==> src/rtl/serial_subtractor_pkg.sv <==
// Shared definitions for the bit-serial subtractor: FSM encoding and counter sizing.
package serial_subtractor_pkg;

    typedef enum logic [1:0] {
        IDLE  = 2'd0,
        SHIFT = 2'd1,
        DONE  = 2'd2
    } state_t;

    // Bits needed to count WIDTH serial steps (0 .. WIDTH-1); WIDTH >= 2 keeps this >= 1.
    function automatic int cnt_width(input int width);
        return $clog2(width);
    endfunction

endpackage

==> src/rtl/serial_subtractor_full_subtractor.sv <==
// Single-bit full subtractor: x - y - bin producing a difference bit and a borrow-out.
module full_subtractor (
    input  logic x,
    input  logic y,
    input  logic bin,
    output logic diff,
    output logic bout
);

    assign diff = x ^ y ^ bin;
    assign bout = (~x & y) | (~(x ^ y) & bin);

endmodule

==> src/rtl/serial_subtractor.sv <==
// Bit-serial two's-complement subtractor: a - b - bin, LSB first, one bit per clock,
// with ready/valid handshakes on operand start and result delivery.
module serial_subtractor
    import serial_subtractor_pkg::*;
#(
    parameter int WIDTH = 8
) (
    input  logic             clk,
    input  logic             rst_n,
    input  logic             start_valid,
    output logic             start_ready,
    input  logic [WIDTH-1:0] a_in,
    input  logic [WIDTH-1:0] b_in,
    input  logic             bin,
    output logic             done_valid,
    input  logic             done_ready,
    output logic [WIDTH-1:0] diff,
    output logic             bout,
    output logic             ovf,
    output logic             zero
);

    localparam int CW = cnt_width(WIDTH);
    localparam logic [CW-1:0] LAST = CW'(WIDTH - 1);

    state_t           state_reg;
    state_t           state_next;
    logic [WIDTH-1:0] a_sr;
    logic [WIDTH-1:0] b_sr;
    logic [WIDTH-1:0] d_sr;
    logic [WIDTH-1:0] d_sr_next;
    logic             borrow_q;
    logic             a_msb;
    logic             b_msb;
    logic [CW-1:0]    count;
    logic             cell_d;
    logic             cell_bo;
    logic             accept;
    logic             last_bit;

    full_subtractor u_cell (
        .x    (a_sr[0]),
        .y    (b_sr[0]),
        .bin  (borrow_q),
        .diff (cell_d),
        .bout (cell_bo)
    );

    assign start_ready = (state_reg == IDLE);
    assign done_valid  = (state_reg == DONE);
    assign accept      = start_valid && start_ready;
    assign last_bit    = (state_reg == SHIFT) && (count == LAST);
    // Result bits enter at the top so that after WIDTH shifts bit 0 lands at the LSB.
    assign d_sr_next   = {cell_d, d_sr[WIDTH-1:1]};

    always_ff @(posedge clk or negedge rst_n) begin
        if (!rst_n) begin
            state_reg <= IDLE;
        end else begin
            state_reg <= state_next;
        end
    end

    always_comb begin
        state_next = state_reg;
        case (state_reg)
            IDLE:    if (accept)     state_next = SHIFT;
            SHIFT:   if (last_bit)   state_next = DONE;
            DONE:    if (done_ready) state_next = IDLE;
            default:                 state_next = IDLE;
        endcase
    end

    always_ff @(posedge clk or negedge rst_n) begin
        if (!rst_n) begin
            a_sr     <= '0;
            b_sr     <= '0;
            d_sr     <= '0;
            borrow_q <= 1'b0;
            a_msb    <= 1'b0;
            b_msb    <= 1'b0;
            count    <= '0;
            diff     <= '0;
            bout     <= 1'b0;
            ovf      <= 1'b0;
            zero     <= 1'b0;
        end else if (accept) begin
            a_sr     <= a_in;
            b_sr     <= b_in;
            borrow_q <= bin;
            a_msb    <= a_in[WIDTH-1];
            b_msb    <= b_in[WIDTH-1];
            count    <= '0;
        end else if (state_reg == SHIFT) begin
            a_sr     <= a_sr >> 1;
            b_sr     <= b_sr >> 1;
            d_sr     <= d_sr_next;
            borrow_q <= cell_bo;
            count    <= count + 1'b1;
            if (last_bit) begin
                diff <= d_sr_next;
                bout <= cell_bo;
                zero <= (d_sr_next == '0);
                // Signed overflow only possible when operand signs differ.
                ovf  <= (a_msb != b_msb) && (d_sr_next[WIDTH-1] != a_msb);
            end
        end
    end

endmodule

==> config.mk <==
export PLATFORM = asap7
export DESIGN_NAME = serial_subtractor
export DESIGN_NICKNAME = d
export VERILOG_FILES = /design/src/rtl/serial_subtractor_pkg.sv /design/src/rtl/serial_subtractor_full_subtractor.sv /design/src/rtl/serial_subtractor.sv
export SDC_FILE = /design/constraint.sdc
export NUM_CORES = 1
export LEC_CHECK = 0
export ABC_AREA = 1
export BUFFER_PORTS_ARGS = -buffer_cell BUFx2_ASAP7_75t_R
export CAP_MARGIN = 20
export CORE_ASPECT_RATIO = 0.6
export CORE_MARGIN = 1
export CORE_UTILIZATION = 30
export CORNER = TC
export CTS_BUF_LIST = BUFx4_ASAP7_75t_R BUFx8_ASAP7_75t_R BUFx16f_ASAP7_75t_R
export DETAILED_ROUTE_END_ITERATION = 8
export GPL_TIMING_DRIVEN = 0
export PLACE_DENSITY_LB_ADDON = 0.25
export SLEW_MARGIN = 25
export SYNTH_ARGS = -nofsm -noshare
export SYNTH_HDL_FRONTEND = slang
export SYNTH_SLANG_ARGS = --single-unit
==> constraint.sdc <==
# times in ps, capacitances in fF
create_clock -name clk -period 270 [get_ports clk]
set_input_delay 13.5 -clock clk [delete_from_list [all_inputs] [get_ports clk]]
set_output_delay 13.5 -clock clk [all_outputs]
set_load 2 [all_outputs]
==> summary.txt, run 1 <==
Setup path
  – R2r startpoint: borrow_q
  – Slowest CP cell: FAx1
  – R2r worst-path depth: 8
  – Endpoint class of the critical path: flip-flop
  – FF-to-FF setup slack: 16 ps
  – Worst path required time: just over 300 ps
  – WP buf/inv: 3
  – Worst R2R End: zero
  – Crit path max-delay family: buffers and inverters
  – Critical path class: reg2reg
  – Setup crit start kind: flip-flop
  – CP max stage delay: ~64 ps
  – Worst Path Max Fanout: 3
  – Worst-path cell chain: INVx1 -> FAx1 -> BUFx3 -> INVx1 -> NAND2x1 -> NOR2x1 -> NAND2x1 -> OAI21x1
  – Arr. time, crit path: a little under 300 ps

Synthesis
  – Cell count after synthesis: around 250
  – Yosys reg bits: 42
  – Synth warn: 1
  – Synth area leaders: DFFASRHQNx1 (46%), OAI21x1 (16%), NOR2x1 (8.4%)
  – Biggest area consumer among synthesized cells: DFFASRHQNx1
  – Seq/Total Area, Yosys: 46.2%
  – Avg Cell Area, Syn: 0.139 um^2
  – Distinct cells, synth: 24
  – Synth Cell Area: approximately 34 um^2
  – Synth top area share: approximately 46%

Hold path
  – WHS Path Cells: 3
  – Hold endpoint: b_sr[2]
  – Class of the worst hold path: in2reg
  – Hold path startpoint: start_valid

Finish
  – Multi-input gate area: roughly 15 um^2
  – Final Cell Area: roughly 43 um^2
  – Commonest non-fill, non-tap cell in the layout: BUFx2
  – Biggest regs: a_sr (8), b_sr (8), diff (8)
  – Core Util, Final: around two fifths
  – Most frequent cells in the layout: BUFx2 (66), OAI21x1 (46), DFFASRHQNx1 (42), TIEHIx1 (42), INVx1 (40)
  – Final net count: 378
  – Diode count: 0
  – Layout area overhead: 25.5%
  – Reg area: between 15 and 20 um^2
  – Post-Layout Cell Count: ~420
  – Proportion of layout cells with a drive suffix above 1: 25.2%
  – FILL cells: roughly 600

GRT
  – Vias in the first global route: about 2.2k
  – Largest net degree at the start of global routing: 43
  – GRT Util Overall: ~5.3%
  – First-pass GRT wire length: around 1100 um
  – Grt total ovfl: 0

Floorplan
  – FP Rows: 30
  – I/O pins: 34
  – Die X: 15.8 um
  – Core ar.: 112 um^2
  – Die area: ~160 um^2
  – Initial core utilization: a little under a third
  – Die Y: 10.3 um

Power
  – Total power divided by cell area: approximately 24000 nW/um^2
  – Leak Pwr: 27.7 nW
  – Peak supply drop: 4.71 mV
  – Total Power: around 0.0010 W

Placed design
  – Placed Instance Area: 40.4 um^2
  – Port Buffers: 33
  – Final GP Congestion: about 0.53
  – Cells after DPL: approximately 380
  – Dpl hpwl: between 400 and 500 um

Timing
  – Max transition margin: between 30% and 40%
  – Slew Viols, Final: 0
  – Fin crit share: about 94%
  – Clock skew: 3.43 ps
  – Max Clk Rate: around 3900 MHz
  – Worst slew pin tran: 201 ps
  – Final Hold Fails: 0
  – RSZ-0062 raised after global routing: no
  – Final setup fails: 0
  – Tmin final: between 200 and 300 ps

CTS
  – CTS clk-pin slew, worst paths: about 25 ps
  – Clock Tree Buf Depth: 2
  – Root buffer cell: BUFx4
  – Clock latency on the worst-skew pair: ~57 ps
  – CTS HTree Levels: 2
  – Clock tree sinks: 42
  – CTS tree: done
  – Total CTS buffers: 5

Route
  – Post-DR wirelength/cell: roughly 1.6 um
  – Via/cell ratio: between 5 and 6
  – Total Wirelength: between 600 and 700 um
  – Via Count: approximately 2.4k
  – 1st-iter DRT viols: 26
  – Drt first pass iters: 2
  – Residual DRC: 0
  – Remaining antenna violation count: 0

Flow run
  – Max_cap viols: 0

Outcome
  – Outcome: complete, no violations
==> logic make-up (layout without fill, tap and decap cells) <==
| kind of cell | count (synthesis) | in the layout | synth area share [%] |
|---|---|---|---|
| AND/OR/NAND/NOR | 89 | 89 | 24.2 |
| AO/OA/AOI/OAI | 58 | 58 | 18.9 |
| buffers and inverters | 57 | 125 | 10.0 |
| flip-flops | 42 | 42 | 46.2 |
| adder cells (fa/ha/maj) | 1 | 1 | 0.592 |
| other | 1 | 42 | 0.127 |
==> worst max-delay path by stage <==
stage / from / endpoint / cells after the start
floorplan: b_sr[0] / zero / 7
global placement: b_sr[0] / zero / 7
detailed placement: b_sr[0] / zero / 7
CTS: borrow_q / zero / 8
global route: borrow_q / zero / 8
finish: borrow_q / zero / 8
==> repair_timing <==
action | 4_1_cts | 5_1_grt
endpoints found under the setup margin | 2 | 0
setup buffers | 2 | 0
gates resized for setup | 0 | 0
endpoints found under the hold margin | 62 | 0
hold buffers | 25 | 0
==> final cells by class <==
| cell class | count | share of cell area, % |
|---|---|---|
| Sequential cell | 42 | 36.8 |
| Multi-Input combinational cell | 148 | 34.8 |
| Timing Repair Buffer | 60 | 10.2 |
| Inverter | 43 | 4.75 |
| Tie cell | 42 | 4.25 |
| Tap cell | 60 | 4.05 |
| Buffer | 14 | 3.24 |
| Clock buffer | 6 | 1.58 |
| Clock inverter | 2 | 0.337 |
==> power by group <==
group	leakage [nW]	internal (W)	switching (W)
clock	0.989	0.0000487	0.0000638
sequential	6.92	0.000289	0.0000640
combinational	19.8	0.000219	0.000338
==> synth_stat cells <==
cell and number:
OAI21x1 46, DFFASRHQNx1 42, INVx1 40, NOR2x1 33
NAND2x1 32, AND4x1 12, AO21x1 8, BUFx2 8
NOR3x1 4, AOI21x1 3, BUFx3 3, AND2x2 2
BUFx6f 2, OR2x2 2, OR3x1 2, AND3x1 1
BUFx12f 1, FAx1 1, INVx3 1, INVx4 1
INVx8 1, NAND3x1 1, OA21x2 1, TIEHIx1 1
==> through the flow <==
step	hold slack (ps)	setup TNS, ps	setup slack (ps)
2_1_floorplan	-7.66	0	12.7
3_3_place_gp	37.1	-48.3	-34.6
3_5_place_dp	37.5	-52.1	-36.3
4_1_cts	0.691	0	16.3
5_1_grt	0.219	0	5.44
6_report	2.48	0	16.4
==> layer usage <==
layer / up-vias / track usage (%) / routed length, um
M3: 107 / 7.79 / 267
M7: - / 0 / 0
M1: 947 / - / -
M4: 27 / 2.00 / 51
M5: 0 / 1.71 / 25
M6: 0 / 0 / 0
M2: 1322 / 14.9 / 329
==> tightest hold or removal path: cells and delay by family <==
kind                   cells  cell delay [ps]
buffers and inverters      1               19
AO/OA/AOI/OAI              1                9
AND/OR/NAND/NOR            1               33
No activity file was read; power rests on OpenSTA's default activity.
==> inputs of run 2 (changes only) <==
--- a/config.mk
+++ b/config.mk
@@ -15,7 +15,7 @@
 export CTS_BUF_LIST = BUFx4_ASAP7_75t_R BUFx8_ASAP7_75t_R BUFx16f_ASAP7_75t_R
 export DETAILED_ROUTE_END_ITERATION = 8
 export GPL_TIMING_DRIVEN = 0
-export PLACE_DENSITY_LB_ADDON = 0.25
+export SETUP_SLACK_MARGIN = 50.0
 export SLEW_MARGIN = 25
 export SYNTH_ARGS = -nofsm -noshare
 export SYNTH_HDL_FRONTEND = slang
==> summary.txt, run 2 (same netlist as run 1, synthesis figures left out) <==
Finish
  – Layout area overhead: 39.1%
  – Commonest non-fill, non-tap cell in the layout: BUFx2
  – Diode count: 0 (unchanged)
  – Proportion of layout cells with a drive suffix above 1: 34.6% (+9.4 points)
  – Post-Layout Cell Count: 444 (+6.5%)
  – Final net count: 406 (+7.4%)
  – Biggest regs: a_sr (8), b_sr (8), diff (8)
  – Most frequent cells in the layout: BUFx2 (56), OAI21x1 (46), DFFASRHQNx1 (42), TIEHIx1 (42), INVx1 (37)

Flow run
  – Max_cap viols: 0 (unchanged)

Timing
  – Hold_ws: -1.36 ps (-3.84 ps)
  – Setup TNS: 0 ps (unchanged)
  – Worst slew pin tran: 193 ps (-8.56 ps)
  – Max Clk Rate: 4250 MHz (+7.7%)
  – Final Hold Fails: 1 (+1)
  – Clock skew: 3.00 ps (-0.436 ps)
  – Max transition margin: 39.8% (+2.7 points)
  – Final setup fails: 0 (unchanged)
  – Fin crit share: 87.2% (-6.7 points)
  – Tmin final: 236 ps (-18.1 ps)
  – Slew Viols, Final: 0 (unchanged)
  – RSZ-0062 raised after global routing: yes

GRT
  – GRT Util Overall: 5.48% (+0.19 points)
  – Vias in the first global route: 2378 (+7.6%)
  – Grt total ovfl: 0 (unchanged)
  – Largest net degree at the start of global routing: 43 (unchanged)
  – First-pass GRT wire length: 1150 um (+6.1%)

CTS
  – Root buffer cell: BUFx4
  – Clock tree sinks: 42 (unchanged)
  – Total CTS buffers: 5 (unchanged)
  – CTS clk-pin slew, worst paths: 24 ps (about the same)
  – Clock Tree Buf Depth: 2 (unchanged)
  – CTS HTree Levels: 2 (unchanged)
  – Clock latency on the worst-skew pair: 57 ps (about the same)
  – CTS tree: done

Setup path
  – Endpoint class of the critical path: flip-flop
  – Arr. time, crit path: 276 ps (-17 ps)
  – Setup crit start kind: flip-flop
  – Worst Path Max Fanout: 2 (-1)
  – Worst path required time: 310 ps (about the same)
  – Critical path class: reg2reg

Route
  – Total Wirelength: 727 um (+8.0%)
  – M2 WL: 348 um (+5.8%)
  – Remaining antenna violation count: 0 (unchanged)
  – M4 WL: 57 um (+12%)
  – Residual DRC: 0 (unchanged)
  – Via Count: 2601 (+8.2%)
  – Drt first pass iters: 2 (unchanged)
  – 1st-iter DRT viols: 42 (+62%)
  – Via/cell ratio: 5.86 (+1.7%)
  – Post-DR wirelength/cell: 1.64 um (+1.5%)
  – M3 wire len: 299 um (+12%)

Power
  – Clock share of power: 8.9% (-2.1 points)
  – Comb pwr share: 61.6% (+7.1 points)
  – Flop pwr share: 29.4% (-5.1 points)
  – Peak supply drop: 5.30 mV (+13%)
  – Switching Share: 43.5% (-2.1 points)
  – Total Power: 0.00121 W (+18%)
  – Switching Power: 0.000526 W (+13%)
  – Total power divided by cell area: 25200 nW/um^2 (+6.6%)
  – Leak Pwr: 35.6 nW (+29%)
  – P_int: 0.000683 W (+23%)

Floorplan
  – I/O pins: 34 (unchanged)
  – Core ar.: 112 um^2 (unchanged)
  – Die X: 15.8 um (unchanged)
  – Initial core utilization: 30.9% (unchanged)
  – FP Rows: 30 (unchanged)
  – Die Y: 10.3 um (unchanged)
  – Die area: 163 um^2 (unchanged)

Hold path
  – Class of the worst hold path: in2reg

Placed design
  – Port Buffers: 33 (unchanged)
  – Final GP Congestion: 0.526 (+0.23%)
  – Cells after DPL: 382 (unchanged)
  – Dpl hpwl: 497 um (+2.1%)

Outcome
  – Outcome: complete, but fails checks
  – Failing checks: hold timing
[run 2: changes by cell type in the layout (fill, tap and decap cells not counted), sizes merged]
cell / delta
BUF: +28
INV: -1
[run 2: final cells by class]
class	count	area, um^2
Buffer	14	2.16
Clock inverter	1	0.0729
Clock buffer	6	0.685
Sequential cell	42	15.9
Fill cell	593	63.6
Tie cell	42	1.84
Timing Repair Buffer	88	7.41
Inverter	43	2.13
Multi-Input combinational cell	148	16.0
Tap cell	60	1.75
[run 2: path summary, 6_finish.rpt]
path | start | end | slack [ps] | cells past startpoint
setup reg to reg | borrow_q | ovf | 34 | 7
hold / removal | b_in[4] | b_sr[4] | -1 | 4
min in group asynchronous | rst_n | zero | 4 | 2
setup / recovery | borrow_q | ovf | 34 | 7
hold reg to reg | b_msb | b_msb | 58 | 1
max in group asynchronous | rst_n | b_sr[3] | 224 | 2
[run 2: layer usage]
| metal | vias to the layer above | share of wire (%) | GRT usage, % |
|---|---|---|---|
| M1 | 1001 | - | - |
| M2 | 1450 | 48 | 14.1 |
| M3 | 124 | 41 | 9.18 |
| M4 | 26 | 7.8 | 2.30 |
| M5 | 0 | 3.0 | 1.49 |
| M6 | 0 | 0 | 0 |
| M7 | - | 0 | 0 |
[run 2: power by group through the flow]
stage	Combinational, W	Clock [W]	Sequential [W]
floorplan	0.000471	0	0.000351
global placement	0.000549	0	0.000358
detailed placement	0.000554	0	0.000358
CTS	0.000666	0.000109	0.000355
global route	0.000781	0.000116	0.000362
finish	0.000745	0.000108	0.000356
[run 2: through the flow]
| stage | utilization, % | hold WS [ps] | instance area [um^2] | setup slack [ps] |
|---|---|---|---|---|
| 5_1_grt | 43.0 | 0.100 | 48.0 | 25.6 |
| 6_report | 43.0 | -1.36 | 48.0 | 34.5 |
| 4_1_cts | 40.9 | 0.0722 | 45.7 | 35.4 |
| 3_3_place_gp | 36.7 | 38.0 | 41.0 | -21.0 |
| 2_1_floorplan | - | -7.66 | 36.8 | 16.4 |
| 3_5_place_dp | 36.7 | 39.0 | 41.0 | -23.6 |
[run 2: repair_timing]
item / 4_1_cts / 5_1_grt
pin swaps: 5 / 3
hold endpoints to repair: 60 / 0
setup buffers: 15 / 13
gates resized for setup: 21 / 27
hold buffers: 23 / 0
endpoints found under the setup margin: 34 / 34
gates cloned: 0 / 4
[run 2: critical path: stages, from the launching register on]
cell	delay, ps
DFFASRHQNx1	63
INVx2	14
FAx1	56
BUFx3	28
BUFx6f	20
NOR3x2	13
NOR2x1	13
OAI21x1	12
==> inputs of run 3 (changes only) <==
==> constraint.sdc (replaced) <==
# times in ps, capacitances in fF
create_clock -name clk -period 260 [get_ports clk]
set_input_delay 13 -clock clk [delete_from_list [all_inputs] [get_ports clk]]
set_output_delay 13 -clock clk [all_outputs]
set_load 2 [all_outputs]
==> summary.txt, run 3 (same netlist as run 1, synthesis figures left out) <==
Timing
  – Slew Viols, Final: 0 (unchanged)
  – Final setup fails: 0 (unchanged)
  – Fin crit share: 94.7% (+7.5 points)
  – Final Hold Fails: 0 (-1)
  – Max transition margin: 40.2% (+0.40 points)
  – Max Clk Rate: 4060 MHz (-4.3%)
  – Tmin final: 246 ps (+10.7 ps)
  – RSZ-0062 raised after global routing: yes
  – Worst slew pin tran: 191 ps (-1.29 ps)
  – Clock skew: 3.44 ps (+0.442 ps)

Setup path
  – Setup crit start kind: flip-flop
  – WP buf/inv: 2 (-1)
  – CP max stage delay: 65 ps (+2 ps)
  – Worst-path cell chain: INVx2 -> FAx1 -> INVx1 -> NAND2x1 -> NOR2x1 -> NAND2x1 -> OAI21x1
  – Slowest CP cell: DFFASRHQNx1
  – Worst path required time: 299 ps (-12 ps)
  – FF-to-FF setup slack: 14 ps (-21 ps)
  – Worst Path Max Fanout: 3 (+1)
  – Endpoint class of the critical path: flip-flop
  – Most frequent CP cell: NAND2x1
  – Critical path class: reg2reg
  – Arr. time, crit path: 285 ps (+9 ps)
  – Crit path max-delay family: flip-flops

Route
  – Via/cell ratio: 5.83 (-0.47%)
  – Total Wirelength: 761 um (+4.7%)
  – Residual DRC: 0 (unchanged)
  – Remaining antenna violation count: 0 (unchanged)
  – M3 wire len: 329 um (+10%)
  – M4 WL: 64 um (+12%)
  – 1st-iter DRT viols: 18 (-57%)
  – M2 WL: 340 um (-2.3%)
  – Drt first pass iters: 3 (+1)
  – Via Count: 2682 (+3.1%)
  – Post-DR wirelength/cell: 1.65 um (+1.0%)
  – DR top layer: M5

Finish
  – Final net count: 421 (+3.7%)
  – Layout area overhead: 49.5%
  – Proportion of layout cells with a drive suffix above 1: 41.5% (+6.9 points)
  – FILL cells: 566 (-4.6%)
  – Diode count: 0 (unchanged)
  – Commonest non-fill, non-tap cell in the layout: BUFx2
  – Most frequent cells in the layout: BUFx2 (55), OAI21x1 (46), DFFASRHQNx1 (42), TIEHIx1 (42), INVx1 (38)
  – Final Cell Area: 51.5 um^2 (+7.5%)
  – Biggest regs: a_sr (8), b_sr (8), diff (8)

CTS
  – Root buffer cell: BUFx4
  – Clock latency on the worst-skew pair: 56 ps (about the same)
  – CTS clk-pin slew, worst paths: 24 ps (about the same)
  – CTS HTree Levels: 2 (unchanged)
  – Clock Tree Buf Depth: 2 (unchanged)
  – CTS tree: done
  – Clock tree sinks: 42 (unchanged)
  – Total CTS buffers: 5 (unchanged)

Placed design
  – Final GP Congestion: 0.525 (-0.30%)
  – Dpl hpwl: 481 um (-3.2%)
  – Port Buffers: 33 (unchanged)
  – Placed Instance Area: 41.2 um^2 (+0.50%)

Flow run
  – Max_cap viols: 0 (unchanged)

GRT
  – Largest net degree at the start of global routing: 43 (unchanged)
  – GRT Util Overall: 5.59% (+0.11 points)
  – First-pass GRT wire length: 1150 um (+0.26%)
  – Grt total ovfl: 0 (unchanged)
  – Vias in the first global route: 2436 (+2.4%)

Floorplan
  – Die Y: 10.3 um (unchanged)
  – FP Rows: 30 (unchanged)
  – I/O pins: 34 (unchanged)
  – Die X: 15.8 um (unchanged)
  – Initial core utilization: 30.9% (unchanged)
  – Core ar.: 112 um^2 (unchanged)
  – Die area: 163 um^2 (unchanged)

Power
  – Total Power: 0.00139 W (+15%)
  – Leak Pwr: 41.6 nW (+17%)
  – Peak supply drop: 7.88 mV (+49%)
  – Total power divided by cell area: 27000 nW/um^2 (+7.2%)

Hold path
  – Class of the worst hold path: in2reg

Outcome
  – Outcome: complete, no violations
-- run 3: cell types whose count changed in the layout (fill, tap and decap cells not counted), moves of 3 or more --
cell	delta
BUFx6f	+14
NAND2x2	+4
NAND2x1	-4
NOR2x2	+14
BUFx4f	-3
BUFx3	+3
INVx3	-3
NOR2x1	-14
-- run 3: tightest hold or removal path, stage by stage --
cell and delay (ps):
BUFx2 15, INVx1 8, AND4x1 29, OAI21x1 9
-- run 3: final cells by class --
| cell class | count | area, um^2 | area share (%) |
|---|---|---|---|
| well taps | 60 | 1.75 | 3.39 |
| multi-input cells | 148 | 17.0 | 33.1 |
| plain buffers | 14 | 2.22 | 4.30 |
| tie cells | 42 | 1.84 | 3.56 |
| repair buffers | 103 | 9.59 | 18.6 |
| clock buffers | 8 | 1.04 | 2.01 |
| inverters | 43 | 2.14 | 4.16 |
| flip-flops and latches | 42 | 15.9 | 30.9 |
-- run 3: worst paths after layout --
check | from | end | cells after the start
min in group asynchronous | rst_n | diff[1] | 2
worst min register to register | b_msb | b_msb | 1
worst max register to register | borrow_q | zero | 7
max in group asynchronous | rst_n | b_sr[4] | 2
worst min-delay path | b_in[1] | b_sr[1] | 4
worst max-delay path | borrow_q | zero | 7
-- run 3: timing repair --
item / in CTS / in global routing
hold buffers: 22 / 0
cloned: 5 / 3
resized for setup: 51 / 27
endpoints found under the setup margin: 31 / 43
pin swaps: 9 / 11
setup buffers: 22 / 18
hold endpoints to repair: 59 / 0
-- run 3: stage by stage --
step | TNS, ps | setup slack [ps] | util (%) | std cells | hold slack [ps]
6_report | 0 | 13.8 | 46.2 | 460 | 0.841
5_1_grt | 0 | 4.29 | 46.2 | 460 | 0.286
4_1_cts | 0 | 15.8 | 43.6 | 439 | 0.369
3_5_place_dp | -29.2 | -25.5 | 36.9 | 382 | 37.2
3_3_place_gp | -31.2 | -26.7 | 36.9 | 382 | 37.6
2_1_floorplan | 0 | 7.80 | - | 289 | -8.16
-- run 3: power by group --
group / leakage [nW] / internal [W] / total, W / switching (W)
clock network: 1.31 / 0.0000733 / 0.000135 / 0.0000617
logic: 33.3 / 0.000432 / 0.000879 / 0.000447
registers: 6.92 / 0.000300 / 0.000379 / 0.0000784
-- run 3: routing by layer --
layer / vias up / track usage, %
M4: 30 / 1.93
M2: 1492 / 14.4
M1: 1032 / -
M7: - / 0
M3: 128 / 9.46
M5: 0 / 1.84
M6: 0 / 0
